`config.mk`:
```
export PLATFORM = ihp-sg13g2
export DESIGN_NAME = interrupt_controller
export DESIGN_NICKNAME = d
export VERILOG_FILES = /design/src/rtl/interrupt_controller.sv
export SDC_FILE = /design/constraint.sdc
export NUM_CORES = 1
export LEC_CHECK = 0
export BUFFER_PORTS_ARGS = -buffer_cell sg13g2_buf_2
export CORE_MARGIN = 24
export CORE_UTILIZATION = 30
export CTS_CLUSTER_DIAMETER = 40
export DETAILED_ROUTE_END_ITERATION = 12
export PLACE_DENSITY = 0.58
export SLEW_MARGIN = 20
export SYNTH_ARGS = -nofsm -noshare
export SYNTH_HDL_FRONTEND = slang
export SYNTH_SLANG_ARGS = --single-unit
```
`constraint.sdc`:
```
create_clock -name clk -period 1.9 [get_ports clk]
set_clock_uncertainty 0.15 [all_clocks]
set_input_delay 0.285 -clock clk [delete_from_list [all_inputs] [get_ports clk]]
set_output_delay 0.285 -clock clk [all_outputs]
set_load 0.01 [all_outputs]
```
`src/rtl/interrupt_controller.sv`:
```
`default_nettype none
// ============================================================================
// Module      : interrupt_controller
// Description : Prioritised IRQ controller that issues one-shot PC takes to the
//               control unit. Define INTC_EDGE_EN for rising-edge capture.
// Revision    : 1.0 - initial release
// ============================================================================
module interrupt_controller #(
    parameter int         N_IRQ      = 4,
    parameter logic [9:0] VEC_BASE   = 10'h3C0,
    parameter int         VEC_STRIDE = 4
) (
    input  logic             clk,
    input  logic             reset,
    input  logic [N_IRQ-1:0] irq,
    input  logic             enable_pc,
    input  logic             reti,
    input  logic             ie_we,
    input  logic             ie_wdata,
    input  logic             mask_we,
    input  logic [N_IRQ-1:0] mask_wdata,
    output logic             int_take,
    output logic [9:0]       int_vector,
    output logic             in_service,
    output logic [N_IRQ-1:0] pending
);

    localparam int         c_IDX_W   = (N_IRQ > 1) ? $clog2(N_IRQ) : 1;
    localparam logic [1:0] c_IDLE    = 2'd0;
    localparam logic [1:0] c_TAKE    = 2'd1;
    localparam logic [1:0] c_SERVICE = 2'd2;

    logic [1:0]         r_state;
    logic [N_IRQ-1:0]   r_mask;
    logic               r_ie;
    logic [c_IDX_W-1:0] r_sel_idx;

    logic [N_IRQ-1:0]   w_cand;
    logic [N_IRQ-1:0]   w_set;
    logic [N_IRQ-1:0]   w_clr;
    logic [c_IDX_W-1:0] w_sel;
    logic               w_found;
    logic [9:0]         w_vector;

`ifdef INTC_EDGE_EN
    logic [N_IRQ-1:0]   r_irq_d;

    always_ff @(posedge clk) begin
        if (reset) r_irq_d <= '0;
        else       r_irq_d <= irq;
    end

    assign w_set = irq & ~r_irq_d;
`else
    assign w_set = irq;
`endif

    always_comb begin
        w_cand  = pending & r_mask;
        w_found = |w_cand;
        w_sel   = '0;
        // Scan downwards so the lowest set index is the last one written.
        for (int i = N_IRQ - 1; i >= 0; i--) begin
            if (w_cand[i]) w_sel = c_IDX_W'(i);
        end
        w_vector = VEC_BASE + 10'(w_sel) * 10'(VEC_STRIDE);
        w_clr    = '0;
        if (r_state == c_TAKE && enable_pc) w_clr[r_sel_idx] = 1'b1;
    end

    always_ff @(posedge clk) begin
        if (reset) begin
            r_state    <= c_IDLE;
            pending    <= '0;
            r_mask     <= '0;
            r_ie       <= 1'b0;
            r_sel_idx  <= '0;
            int_take   <= 1'b0;
            int_vector <= '0;
            in_service <= 1'b0;
        end else begin
            // A new capture on the same bit as a completing take wins.
            pending <= (pending & ~w_clr) | w_set;
            if (ie_we)   r_ie   <= ie_wdata;
            if (mask_we) r_mask <= mask_wdata;
            case (r_state)
                c_IDLE: begin
                    if (r_ie && w_found) begin
                        r_sel_idx  <= w_sel;
                        int_vector <= w_vector;
                        int_take   <= 1'b1;
                        r_state    <= c_TAKE;
                    end
                end
                c_TAKE: begin
                    if (enable_pc) begin
                        int_take   <= 1'b0;
                        in_service <= 1'b1;
                        r_state    <= c_SERVICE;
                    end
                end
                c_SERVICE: begin
                    if (reti) begin
                        in_service <= 1'b0;
                        r_state    <= c_IDLE;
                    end
                end
                default: r_state <= c_IDLE;
            endcase
        end
    end

endmodule
`default_nettype wire

```
`ihp-sg13g2_excerpts/config.mk`:
```
# Some lines of ihp-sg13g2/config.mk
# A value set with ?= is a default, which the design's own settings replace.
export DONT_USE_CELLS += \
sg13g2_lgcp_1 \
sg13g2_sighold \
sg13g2_slgcp_1 \
sg13g2_dfrbp_2
export CORE_MARGIN ?= 17.5
export PLACE_DENSITY ?= 0.65
export MIN_ROUTING_LAYER    ?= Metal2
export MAX_ROUTING_LAYER    ?= Metal5
```
`ihp-sg13g2_excerpts/tech.lef`:
```
# Some lines of ihp-sg13g2/lef/sg13g2_tech.lef
LAYER Metal2
  TYPE ROUTING ;
  DIRECTION VERTICAL ;
  PITCH 0.48 ;
  WIDTH 0.20 ;
END Metal2
LAYER Metal3
  TYPE ROUTING ;
  DIRECTION HORIZONTAL ;
  PITCH 0.42 ;
  WIDTH 0.20 ;
END Metal3
LAYER Metal4
  TYPE ROUTING ;
  DIRECTION VERTICAL ;
  PITCH 0.48 ;
  WIDTH 0.20 ;
END Metal4
LAYER Metal5
  TYPE ROUTING ;
  DIRECTION HORIZONTAL ;
  PITCH 0.42 ;
  WIDTH 0.20 ;
END Metal5
# Some lines of ihp-sg13g2/lef/sg13g2_stdcell.lef
SITE CoreSite
  CLASS CORE ;
  SIZE 0.48 BY 3.78 ;
END CoreSite
```
`ihp-sg13g2_excerpts/setRC.tcl`:
```
# Some lines of ihp-sg13g2/setRC.tcl
# Resistance in kohm and capacitance in pF, per um of wire. Final timing uses extracted values instead.
set_layer_rc -layer Metal2 -resistance 2.53519E-03 -capacitance 1.69121E-04
set_layer_rc -layer Metal3 -resistance 1.54329E-03 -capacitance 1.82832E-04
set_layer_rc -layer Metal4 -resistance 6.31424E-04 -capacitance 1.66454E-04
set_layer_rc -layer Metal5 -resistance 6.84051E-04 -capacitance 8.57431E-05
set_wire_rc -signal -resistance 2.07259E-03 -capacitance 1.73072E-04
set_wire_rc -clock -resistance 2.48603E-03 -capacitance 1.44812E-04
```
`ihp-sg13g2_excerpts/cells.lib`:
```
/* Parts of the Liberty data used for synthesis and timing (excerpt, values as in the source). It
   holds, for a selection of cell families, the type with the most instances after synthesis of run
   1. It also covers part of the worst setup path after synthesis of run 1. Delay tables are given
   for some arcs of that path, cut to the rows and columns near its slews and loads. Where several
   tables fit an arc's edges, the slowest sets its delay; tables that set no delay on this path are
   left out. The other tables are samples, cut to their first index points. Everything else is left
   out. */
/* ihp-sg13g2/lib/sg13g2_stdcell_typ_1p20V_25C.lib */
library (sg13g2_stdcell_typ_1p20V_25C) {
  delay_model : table_lookup;
  capacitive_load_unit (1,pf);
  leakage_power_unit : "1pW";
  time_unit : "1ns";
  voltage_unit : "1V";
  nom_temperature : 25;
  nom_voltage : 1.2;
  operating_conditions (sg13g2_stdcell_typ_1p20V_25C) {
    process : 1;
    temperature : 25;
    voltage : 1.2;
  }
  power_lut_template (POWER_7x7ds1) {
    variable_1 : input_transition_time;
    variable_2 : total_output_net_capacitance;
  }
  lu_table_template (TIMING_DELAY_7x7ds1) {
    variable_1 : input_net_transition;
    variable_2 : total_output_net_capacitance;
  }
  power_lut_template (passive_POWER_7x1ds1) {
    variable_1 : input_transition_time;
  }
  cell (sg13g2_a21oi_1) {
    area : 9.072;
    cell_leakage_power : 114.477;
    pin (Y) {
      direction : "output";
      function : "!((A1*A2)+B1)";
      internal_power () {
        related_pin : "B1";
        rise_power (POWER_7x7ds1) {
          index_1 ("0.0186, 0.0966, 0.174");
          index_2 ("0.001, 0.0234");
          values ( \
            "0.00220478, 0.00264468", \
            "0.00214634, 0.00240001", \
            "0.00229774, 0.00232475" \
          );
        }
      }
    }
    pin (A1) {
      direction : "input";
      capacitance : 0.00301392;
    }
    pin (A2) {
      direction : "input";
      capacitance : 0.00304949;
    }
    pin (B1) {
      direction : "input";
      capacitance : 0.00287829;
    }
  }
  cell (sg13g2_dfrbpq_1) {
    area : 48.9888;
    cell_leakage_power : 510.516;
    pin (Q) {
      direction : "output";
      function : "IQ";
      timing () {
        related_pin : "CLK";
        timing_sense : non_unate;
        timing_type : rising_edge;
        cell_fall (TIMING_DELAY_7x7ds1) {
          index_1 ("0.0186, 0.0966, 0.174");
          index_2 ("0.001, 0.0234, 0.039");
          values ( \
            "0.154285, 0.209118, 0.243731", \
            "0.191894, 0.246853, 0.281603", \
            "0.217177, 0.272107, 0.306819" \
          );
        }
      }
    }
    pin (CLK) {
      direction : "input";
      capacitance : 0.00276968;
      internal_power () {
        rise_power (passive_POWER_7x1ds1) {
          index_1 ("0.0186, 0.0966");
          values ( \
            "0.0110468, 0.0106605" \
          );
        }
      }
    }
    pin (D) {
      direction : "input";
      capacitance : 0.00141962;
    }
    pin (RESET_B) {
      direction : "input";
      capacitance : 0.00508666;
    }
    ff (IQ,IQN) {
      clear : "RESET_B'";
      clocked_on : "CLK";
      next_state : "D";
    }
  }
  cell (sg13g2_inv_1) {
    area : 5.4432;
    pin (Y) {
      direction : "output";
      function : "!(A)";
      timing () {
        related_pin : "A";
        timing_sense : negative_unate;
        timing_type : combinational;
        cell_fall (TIMING_DELAY_7x7ds1) {
          index_1 ("0.0186, 0.0966");
          index_2 ("0.001, 0.0234");
          values ( \
            "0.0198838, 0.0721482", \
            "0.0396842, 0.11785" \
          );
        }
      }
    }
    pin (A) {
      direction : "input";
      capacitance : 0.00286745;
    }
  }
  cell (sg13g2_mux2_1) {
    area : 18.144;
    pin (X) {
      direction : "output";
      function : "(!S*A0)+(S*A1)";
      timing () {
        related_pin : "S";
        timing_sense : negative_unate;
        timing_type : combinational;
        when : "(A0 * !A1)";
        cell_fall (TIMING_DELAY_7x7ds1) {
          index_1 ("0.174, 0.3294");
          index_2 ("0.001, 0.0234");
          values ( \
            "0.193266, 0.259153", \
            "0.223782, 0.289763" \
          );
        }
      }
    }
    pin (A0) {
      direction : "input";
      capacitance : 0.00278055;
    }
    pin (A1) {
      direction : "input";
      capacitance : 0.00288461;
    }
    pin (S) {
      direction : "input";
      capacitance : 0.00505031;
    }
  }
  cell (sg13g2_nand2_1) {
    area : 7.2576;
    cell_leakage_power : 81.2456;
    pin (Y) {
      direction : "output";
      function : "!(A*B)";
    }
    pin (A) {
      direction : "input";
      capacitance : 0.00288593;
    }
    pin (B) {
      direction : "input";
      capacitance : 0.00297812;
    }
  }
  cell (sg13g2_o21ai_1) {
    area : 9.072;
    pin (Y) {
      direction : "output";
      function : "!((A1+A2)*B1)";
      timing () {
        related_pin : "A2";
        timing_sense : negative_unate;
        timing_type : combinational;
        cell_rise (TIMING_DELAY_7x7ds1) {
          index_1 ("0.0186, 0.0966");
          index_2 ("0.001, 0.0234");
          values ( \
            "0.0584838, 0.216364", \
            "0.0878974, 0.251992" \
          );
        }
      }
    }
    pin (A1) {
      direction : "input";
      capacitance : 0.00337155;
    }
    pin (A2) {
      direction : "input";
      capacitance : 0.0033406;
    }
    pin (B1) {
      direction : "input";
      capacitance : 0.00320963;
    }
  }
}
```
The excerpt's cells in the synthesized netlist of run 1 --
Instances and area:
- dfrbpq_1 | count 16, total area 783.8 µm²
- nand2_1 | count 14, total area 101.6 µm²
- a21oi_1 | count 12, total area 108.9 µm²
- inv_1 | count 5, total area 27.2 µm²
- o21ai_1 | count 3, total area 27.2 µm²
- mux2_1 | count 1, total area 18.1 µm²
- types not in the excerpt (16) | count 38, total area 346.5 µm²
- all cells | count 89, total area 1413.4 µm²

Slew, load and delay along the worst setup path after synthesis of run 1 --
OpenSTA, ideal clock, no wires.
Start of the path: path type reg2reg, clock arrival at the launching flip-flop 0.0000 ns
Arc by arc:
- dfrbpq_1 | pins CLK to Q, edge in and out rise to fall, slew at the input 0.0000 ns, fanout 4, output load 0.0190 pF, arc delay 0.1893 ns, arrival at the output 0.1893 ns
- a22oi_1 | pins A2 to Y, edge in and out fall to rise, slew at the input 0.0661 ns, fanout 1, output load 0.0029 pF, arc delay 0.0911 ns, arrival at the output 0.2804 ns
- inv_1 | pins A to Y, edge in and out rise to fall, slew at the input 0.0713 ns, fanout 2, output load 0.0060 pF, arc delay 0.0489 ns, arrival at the output 0.3293 ns
- o21ai_1 | pins A2 to Y, edge in and out fall to rise, slew at the input 0.0347 ns, fanout 4, output load 0.0146 pF, arc delay 0.1615 ns, arrival at the output 0.4908 ns
- mux2_1 | pins S to X, edge in and out rise to fall, slew at the input 0.1789 ns, fanout 1, output load 0.0014 pF, arc delay 0.1955 ns, arrival at the output 0.6862 ns
End of the path: arrival 0.6862 ns, data required time 1.6280 ns, setup slack 0.9418 ns

==> results of run 1 <==
-- metrics by stage --
stage	hold WS [ns]	area, sq um	std cells	setup WS, ns
2_1_floorplan	0.132	1540	107	0.942
3_3_place_gp	0.144	1730	126	0.911
3_5_place_dp	0.147	1730	126	0.888
4_1_cts	0.0967	1770	131	0.876
5_1_grt	0.0914	1770	131	0.786
6_report	0.100	1770	131	0.879
-- cell families (layout without fill, tap and decap cells) --
| group | Yosys count | count (layout) |
|---|---|---|
| AOI/OAI and AO/OA | 18 | 18 |
| other | 2 | 20 |
| buffers and inverters | 14 | 38 |
| and+or+nand+nor | 38 | 38 |
| muxes | 1 | 1 |
| DFF | 16 | 16 |
-- area by class of cell --
| type | count | area (sq um) |
|---|---|---|
| Clock buffer | 5 | 45.4 |
| Timing Repair Buffer | 28 | 250 |
| Inverter | 5 | 27.2 |
| Multi-Input combinational cell | 57 | 523 |
| Sequential cell | 16 | 784 |
| Fill cell | 300 | 2640 |
| Tie cell | 20 | 145 |
-- state kept, by name (all words and copies together) (netlist names) --
name / count
int_vector: 2
r_sel_idx: 1
int_take: 1
r_state: 2
r_mask: 4
in_service: 1
r_ie: 1
pending: 4
-- worst paths after layout --
check                                    to                   from  slack (ns)
setup / recovery  r_sel_idx[0]$_SDFFE_PP0P_  pending[3]$_SDFF_PP0_        0.88
setup reg to reg  r_sel_idx[0]$_SDFFE_PP0P_  pending[3]$_SDFF_PP0_        0.88
hold / removal        pending[1]$_SDFF_PP0_                 irq[1]        0.10
hold reg to reg           r_ie$_SDFFE_PP0P_      r_ie$_SDFFE_PP0P_        0.16
-- power by group --
group | switching [W] | total (W) | internal, W
registers | 0.00000674 | 0.000475 | 0.000469
clock network | 0.0000726 | 0.000125 | 0.0000519
logic | 0.0000259 | 0.0000473 | 0.0000214
-- critical path: stages (launching register included) --
cell	delay, ns
dfrbpq_1	0.20
a22oi_1	0.09
inv_1	0.06
o21ai_1	0.20
mux2_1	0.21
-- cell usage after synthesis --
cell type   n
inv_1       5
nand2b_1    7
nand3_1     1
nand4_1     3
nand2_1    14
tiehi       1
nor2_1      6
mux2_1      1
buf_1       9
nor3_2      1
dfrbpq_1   16
nor3_1      1
nor4_1      1
nand2_2     1
a22oi_1     1
o21ai_1     3
or2_1       1
a221oi_1    2
a21oi_1    12
nor2b_1     1
tielo       1
nor2b_2     1
-- routing by layer --
| metal | track usage [%] | up-vias |
|---|---|---|
| Metal1 | - | 367 |
| Metal3 | 5.15 | 8 |
| Metal2 | 8.16 | 272 |
| Metal4 | 0 | 2 |
| Metal5 | 0 | - |
==> impl_metrics.ini, run 1 <==
[sta]
finalMaxSlewViolations = 0
timing.setup.tns_ns = 0
setup_violations = 0
rsz0062_at_grt = no
slew_headroom_pct = 91.1
finalHoldViolations = 0
fmax_mhz = 979
period_minus_slack_ns = 1.02
max_slew.worst_pin.slew_ns = 0.223
drv_fanout = 0
fin_crit_sh_pct = 53.8

[floorplan]
fp.dieH_microns = 117
dieArea_sq_um = 13600
num_rows = 17
nWellTaps = 0
ios = 31
die_x_microns = 117
core_area_sq_um = 4410
initial_core_util_pct = 32.0

[yosys]
yosys.area_share.simple_pct = 23.2
synth-seq-cells = 16
synth_comb_area_leader = simple AND/OR/NAND/NOR gates
seq_area_frac_synth_pct = 55.5
syn_area_per_cell_sq_um = 15.9
yosysWarnings = 1
yosysTopAreaCell = dfrbpq_1
syn_inst = 89
synth.area.top_cells = dfrbpq_1 55%, a21oi_1 7.7%, nand2_1 7.2%
synth-xor-area-share_pct = 0
ys_types = 22
synth_compound_area_share_pct = 12.4
synth_area_sq_um = 1410
synthMuxAreaShare_pct = 1.28
synth_top_area_share_pct = 55.5

[cts]
cts_hold_buffers = 0
cts_sinks = 16
postCtsSetupBuffers = 0
cts-root-buf = buf_2
cts_made_buffers = 5
path_clk_slew_ns = 0.05
cts_max_path_buffers = 2
clk_latency_ns = 0.19
cts_tree = done
cts_resized = 0
cts_max_level = 2

[routing]
drt_iter0_drc = 59
vias = 649
dr.pass1.iters = 5
routed.top_layer = Metal5
detail-route-antenna-nets = 0
drc_errors = 0
wl_per_cell_microns = 23.0
drt_wl_total_microns = 3010
wl_metal3_microns = 1380
via_per_inst = 4.95
wl_metal4_microns = 30
metal2Wirelength_microns = 1590

[hold_path]
hp-class = in2reg
min_path_cells = 3

[run_status]
status = complete, no violations

[power]
power_density_nw_per_um2 = 365
total_power_w = 0.000647
p_leak_nw = 167
ir_drop_v = 0.00174

[cells_and_area]
layout_common_cells = 31 x buf_2, 16 x dfrbpq_1, 16 x tiehi, 14 x nand2_1, 12 x a21oi_1
finalNetCount = 148
drive_gt1_share_pct = 26.0
final_common_cell = buf_2
area_growth_pct = 25.5
postLayoutCoreUtil_pct = 40.2
num_antenna_cells = 0

[job]
cap_viol_max_count = 0

[setup_path]
worstSetupPathType = reg2reg
path_max_fanout = 4
cp.required_ns = 1.82
ff2ff_path_depth = 4
critPathLaunchType = register
endpoint_kind = register
cp.arrival_ns = 0.94

[place]
gp_congestion = 0.510
hpwlAfterDp_microns = 2540
port_buffers = 26

[global_routing]
grt_max_degree = 9
gr-total-overflow = 0
grt_pass1_wl_microns = 4590
antenna_found_initial = 0
grt_usage_pct = 3.24
first_global_vias = 698
No activity file was read; power rests on OpenSTA's default activity.
==> inputs of run 2 (changes only) <==
clock period = 1.1 ns   (was 1.9 ns; I/O delays follow)
==> impl_metrics.ini, run 2 (synthesized netlist as in run 1, its figures left out) <==
[run_status]
status = complete, no violations

[routing]
detail-route-antenna-nets = 0
via_per_inst = 4.76
wl_metal4_microns = 20
dr.pass1.iters = 4
metal2Wirelength_microns = 1580
drt_iter0_drc = 15
vias = 676
wl_metal3_microns = 1390
drc_errors = 0
drt_wl_total_microns = 2990
wl_per_cell_microns = 21.1

[global_routing]
grt_pass1_wl_microns = 4630
grt_max_degree = 9
gr-total-overflow = 0
grt_usage_pct = 3.22
antenna_found_initial = 0
first_global_vias = 721

[setup_path]
crit_family = buffers and inverters
crit_path_start = reset
cp.arrival_ns = 0.94
endpoint_kind = register
cpPeakStageDelay_ns = 0.36
critPathLaunchType = primary input
worstPathBufferInverterCount = 3
path_max_fanout = 7
crit_chain = dlygate4sd3_1, buf_2, buf_1, nand2b_1, o21ai_1
worstSetupPathType = in2reg
reg2reg_from = r_ie$_SDFFE_PP0P_
slowest_stage = dlygate4sd3_1
cp.required_ns = 1.01

[sta]
worst_slack_ns = 0.0646
period_minus_slack_ns = 1.04
fmax_mhz = 966
setup_violations = 0
drv_fanout = 0
rsz0062_at_grt = no
slew_headroom_pct = 93.8
finalMaxSlewViolations = 0
fin_crit_sh_pct = 94.1
max_slew.worst_pin.slew_ns = 0.156
timing.setup.tns_ns = 0
finalHoldViolations = 0

[cells_and_area]
area_growth_pct = 37.6
finalNetCount = 159
layout_common_cells = 31 x buf_2, 16 x dfrbpq_1, 16 x tiehi, 14 x nand2_1, 12 x a21oi_1
final_common_cell = buf_2
num_antenna_cells = 0
top_regs = pending x4, r_mask x4
drive_gt1_share_pct = 23.9
post-route-cell-area_sq_um = 1950
n_fill_cell = 271

[power]
combPwrFrac_pct = 8.9
netSwitchingFraction_pct = 16.2
power_density_nw_per_um2 = 586
internal_power_w = 0.000955
seq_power_share_pct = 72.1
total_power_w = 0.00114
power.share.clock_pct = 18.9
power_switching_w = 0.000184
p_leak_nw = 163
ir_drop_v = 0.00327

[floorplan]
nWellTaps = 0
die_x_microns = 117
dieArea_sq_um = 13600
initial_core_util_pct = 32.0
num_rows = 17
core_area_sq_um = 4410
ios = 31
fp.dieH_microns = 117

[cts]
path_clk_slew_ns = 0.05
clk_latency_ns = 0.19
cts-root-buf = buf_2
cts_made_buffers = 5
cts_sinks = 16
cts_resized = 0
postCtsSetupBuffers = 0
cts_max_path_buffers = 2
cts_max_level = 2
cts_tree = done
cts_hold_buffers = 8

[place]
port_buffers = 26
hpwlAfterDp_microns = 2410
gp_congestion = 0.503
dpl_cell_area_sq_um = 1740
place_ws_ns = 0.137

[hold_path]
worstHoldStart = irq[0]
hp-class = in2reg

[job]
cap_viol_max_count = 0
[run 2: cell count changes in the layout (fill, tap and decap cells not counted), sizes merged]
cell / previous run / this run
dlygate4sd3: 0 / 10
buf: 33 / 34
[run 2: cell type report]
type	count	area, sq um	share of cell area [%]
flip-flops and latches	16	784	40.3
tie cells	20	145	7.46
repair buffers	39	421	21.6
clock buffers	5	45.4	2.33
inverters	5	27.2	1.40
multi-input cells	57	523	26.9
[run 2: path summary, 6_finish.rpt]
check / endpoint / slack [ns] / depth (start not counted)
setup / recovery: r_state[0]$_SDFFE_PP0P_ / 0.06 / 5
hold / removal: pending[0]$_SDFF_PP0_ / 0.01 / 3
setup reg to reg: r_state[0]$_SDFFE_PP0P_ / 0.14 / 5
hold reg to reg: int_take$_SDFFE_PP0P_ / 0.16 / 2
[run 2: metal layers]
metal | vias to the layer above | global-route usage, % | share of wire (%)
Metal1 | 390 | - | -
Metal2 | 278 | 7.38 | 53
Metal3 | 8 | 5.67 | 47
Metal4 | 0 | 0 | 0.67
Metal5 | - | 0 | 0
[run 2: tightest hold or removal path: stages]
cell	delay [ns]
buf_2	0.06
nor2_1	0.05
nor3_1	0.04
[run 2: power groups by stage]
stage	logic (W)	clock network [W]	registers, W
3_5_place_dp	0.0000806	0	0.000833
5_1_grt	0.000114	0.000254	0.000822
6_report	0.000102	0.000216	0.000822
3_3_place_gp	0.0000796	0	0.000832
4_1_cts	0.0000979	0.000225	0.000822
2_1_floorplan	0.0000422	0	0.000832
[run 2: metrics by stage]
stage	std cells	util [%]	hold slack, ns
CTS	140	43.4	0.000897
global placement	127	39.4	0.143
finish	142	44.1	0.0125
global route	142	44.1	0.0108
detailed placement	127	39.4	0.144
floorplan	107	-	0.110
==> inputs of run 3 (changes only) <==
BUFFER_PORTS_ARGS = -buffer_cell sg13g2_buf_4   (was -buffer_cell sg13g2_buf_2)
==> impl_metrics.ini, run 3 (synthesized netlist as in run 1, its figures left out) <==
[routing]
detail-route-antenna-nets = 0
drt_iter0_drc = 29
vias = 663
drt_wl_total_microns = 2920
wl_per_cell_microns = 20.7
via_per_inst = 4.70
dr.pass1.iters = 4
drc_errors = 0

[global_routing]
grt_max_degree = 9
antenna_found_initial = 0
first_global_vias = 724
grt_usage_pct = 3.20
grt_pass1_wl_microns = 4670
gr-total-overflow = 0

[floorplan]
nWellTaps = 0
fp.dieH_microns = 117
ios = 31
core_area_sq_um = 4410
initial_core_util_pct = 32.0
die_x_microns = 117
num_rows = 17
dieArea_sq_um = 13600

[setup_path]
crit_path_start = reset
cp.required_ns = 1.00
worstSetupPathType = in2reg
r2r_slack_ns = 0.13
ff2ff_path_depth = 5
endpoint = r_state[0]$_SDFFE_PP0P_
endpoint_kind = register
path_max_fanout = 7
rr_endpoint = r_state[0]$_SDFFE_PP0P_
cp.arrival_ns = 0.88
reg2reg_from = pending[3]$_SDFF_PP0_
critPathLaunchType = primary input

[cells_and_area]
finalNetCount = 158
layoutNonFillerInstCount = 141
n_fill_cell = 275
register_area_sq_um = 784
multiInputGateArea_sq_um = 523
layout_common_cells = 26 x buf_4, 16 x dfrbpq_1, 16 x tiehi, 14 x nand2_1, 12 x a21oi_1
area_growth_pct = 45.8
postLayoutCoreUtil_pct = 46.7
top_regs = pending x4, r_mask x4
drive_gt1_share_pct = 24.1
final_common_cell = buf_4
num_antenna_cells = 0
post-route-cell-area_sq_um = 2060

[sta]
finalHoldViolations = 0
slew_headroom_pct = 94.5
drv_fanout = 0
fin_crit_sh_pct = 88.6
rsz0062_at_grt = no
fmax_mhz = 1030
setup_violations = 0
max_slew.worst_pin.slew_ns = 0.139
hold_ws_ns = 0.00964
period_minus_slack_ns = 0.974
finalMaxSlewViolations = 0
timing.setup.tns_ns = 0

[cts]
cts_tree = done
cts-root-buf = buf_2
cts_made_buffers = 5
cts_max_level = 2
postCtsSetupBuffers = 0
cts_max_path_buffers = 2
cts_sinks = 16
clk_latency_ns = 0.18
path_clk_slew_ns = 0.05

[power]
p_leak_nw = 157
ir_drop_v = 0.00542
power_density_nw_per_um2 = 560

[hold_path]
hp-class = in2reg

[place]
port_buffers = 26
dpl_cell_area_sq_um = 1890
gp_congestion = 0.498
place_inst = 128
hpwlAfterDp_microns = 2450

[run_status]
status = complete, no violations

[job]
cap_viol_max_count = 0
[run 3: worst min path at each step]
stage,start,end,cells after the start
finish,irq[0],pending[0]$_SDFF_PP0_,3
global route,mask_wdata[3],r_mask[3]$_SDFFE_PP0P_,3
CTS,mask_wdata[2],r_mask[2]$_SDFFE_PP0P_,3
detailed placement,r_mask[1]$_SDFFE_PP0P_,r_mask[1]$_SDFFE_PP0P_,2
global placement,r_ie$_SDFFE_PP0P_,r_ie$_SDFFE_PP0P_,2
floorplan,irq[1],pending[1]$_SDFF_PP0_,2
[run 3: power by group]
part / internal, W / switching, W
sequential: 0.000809 / 0.0000128
clock: 0.0000899 / 0.000126
combinational: 0.0000702 / 0.0000462
[run 3: layout make-up]
class,instances,area share [%]
inverters,5,1.32
multi-input cells,57,25.4
repair buffers,38,26.1
clock buffers,5,2.20
tie cells,20,7.04
flip-flops and latches,16,38.0
[run 3: worst max-delay path, cell delays in order]
cell and delay [ns]:
dlygate4sd3_1 0.36, buf_4 0.09, buf_1 0.09, nor2_1 0.06, nand2_1 0.06, o21ai_1 0.04
[run 3: stage by stage]
step / power, W / setup WS (ns)
finish: 0.00115 / 0.126
global route: 0.00120 / 0.0197
CTS: 0.00116 / 0.111
global placement: 0.000930 / 0.154
floorplan: 0.000874 / 0.142
detailed placement: 0.000932 / 0.130
[run 3: layer usage]
metal	up-vias	GRT usage (%)	wire length [microns]
Metal5	-	0	0
Metal1	389	-	-
Metal3	2	5.39	1330
Metal2	272	7.69	1580
Metal4	0	0	8
[run 3: what timing repair did]
action	in CTS	in global routing
endpoints found under the hold margin	5	3
hold buffers	5	3
endpoints found under the setup margin	0	0
gates resized for setup	0	0
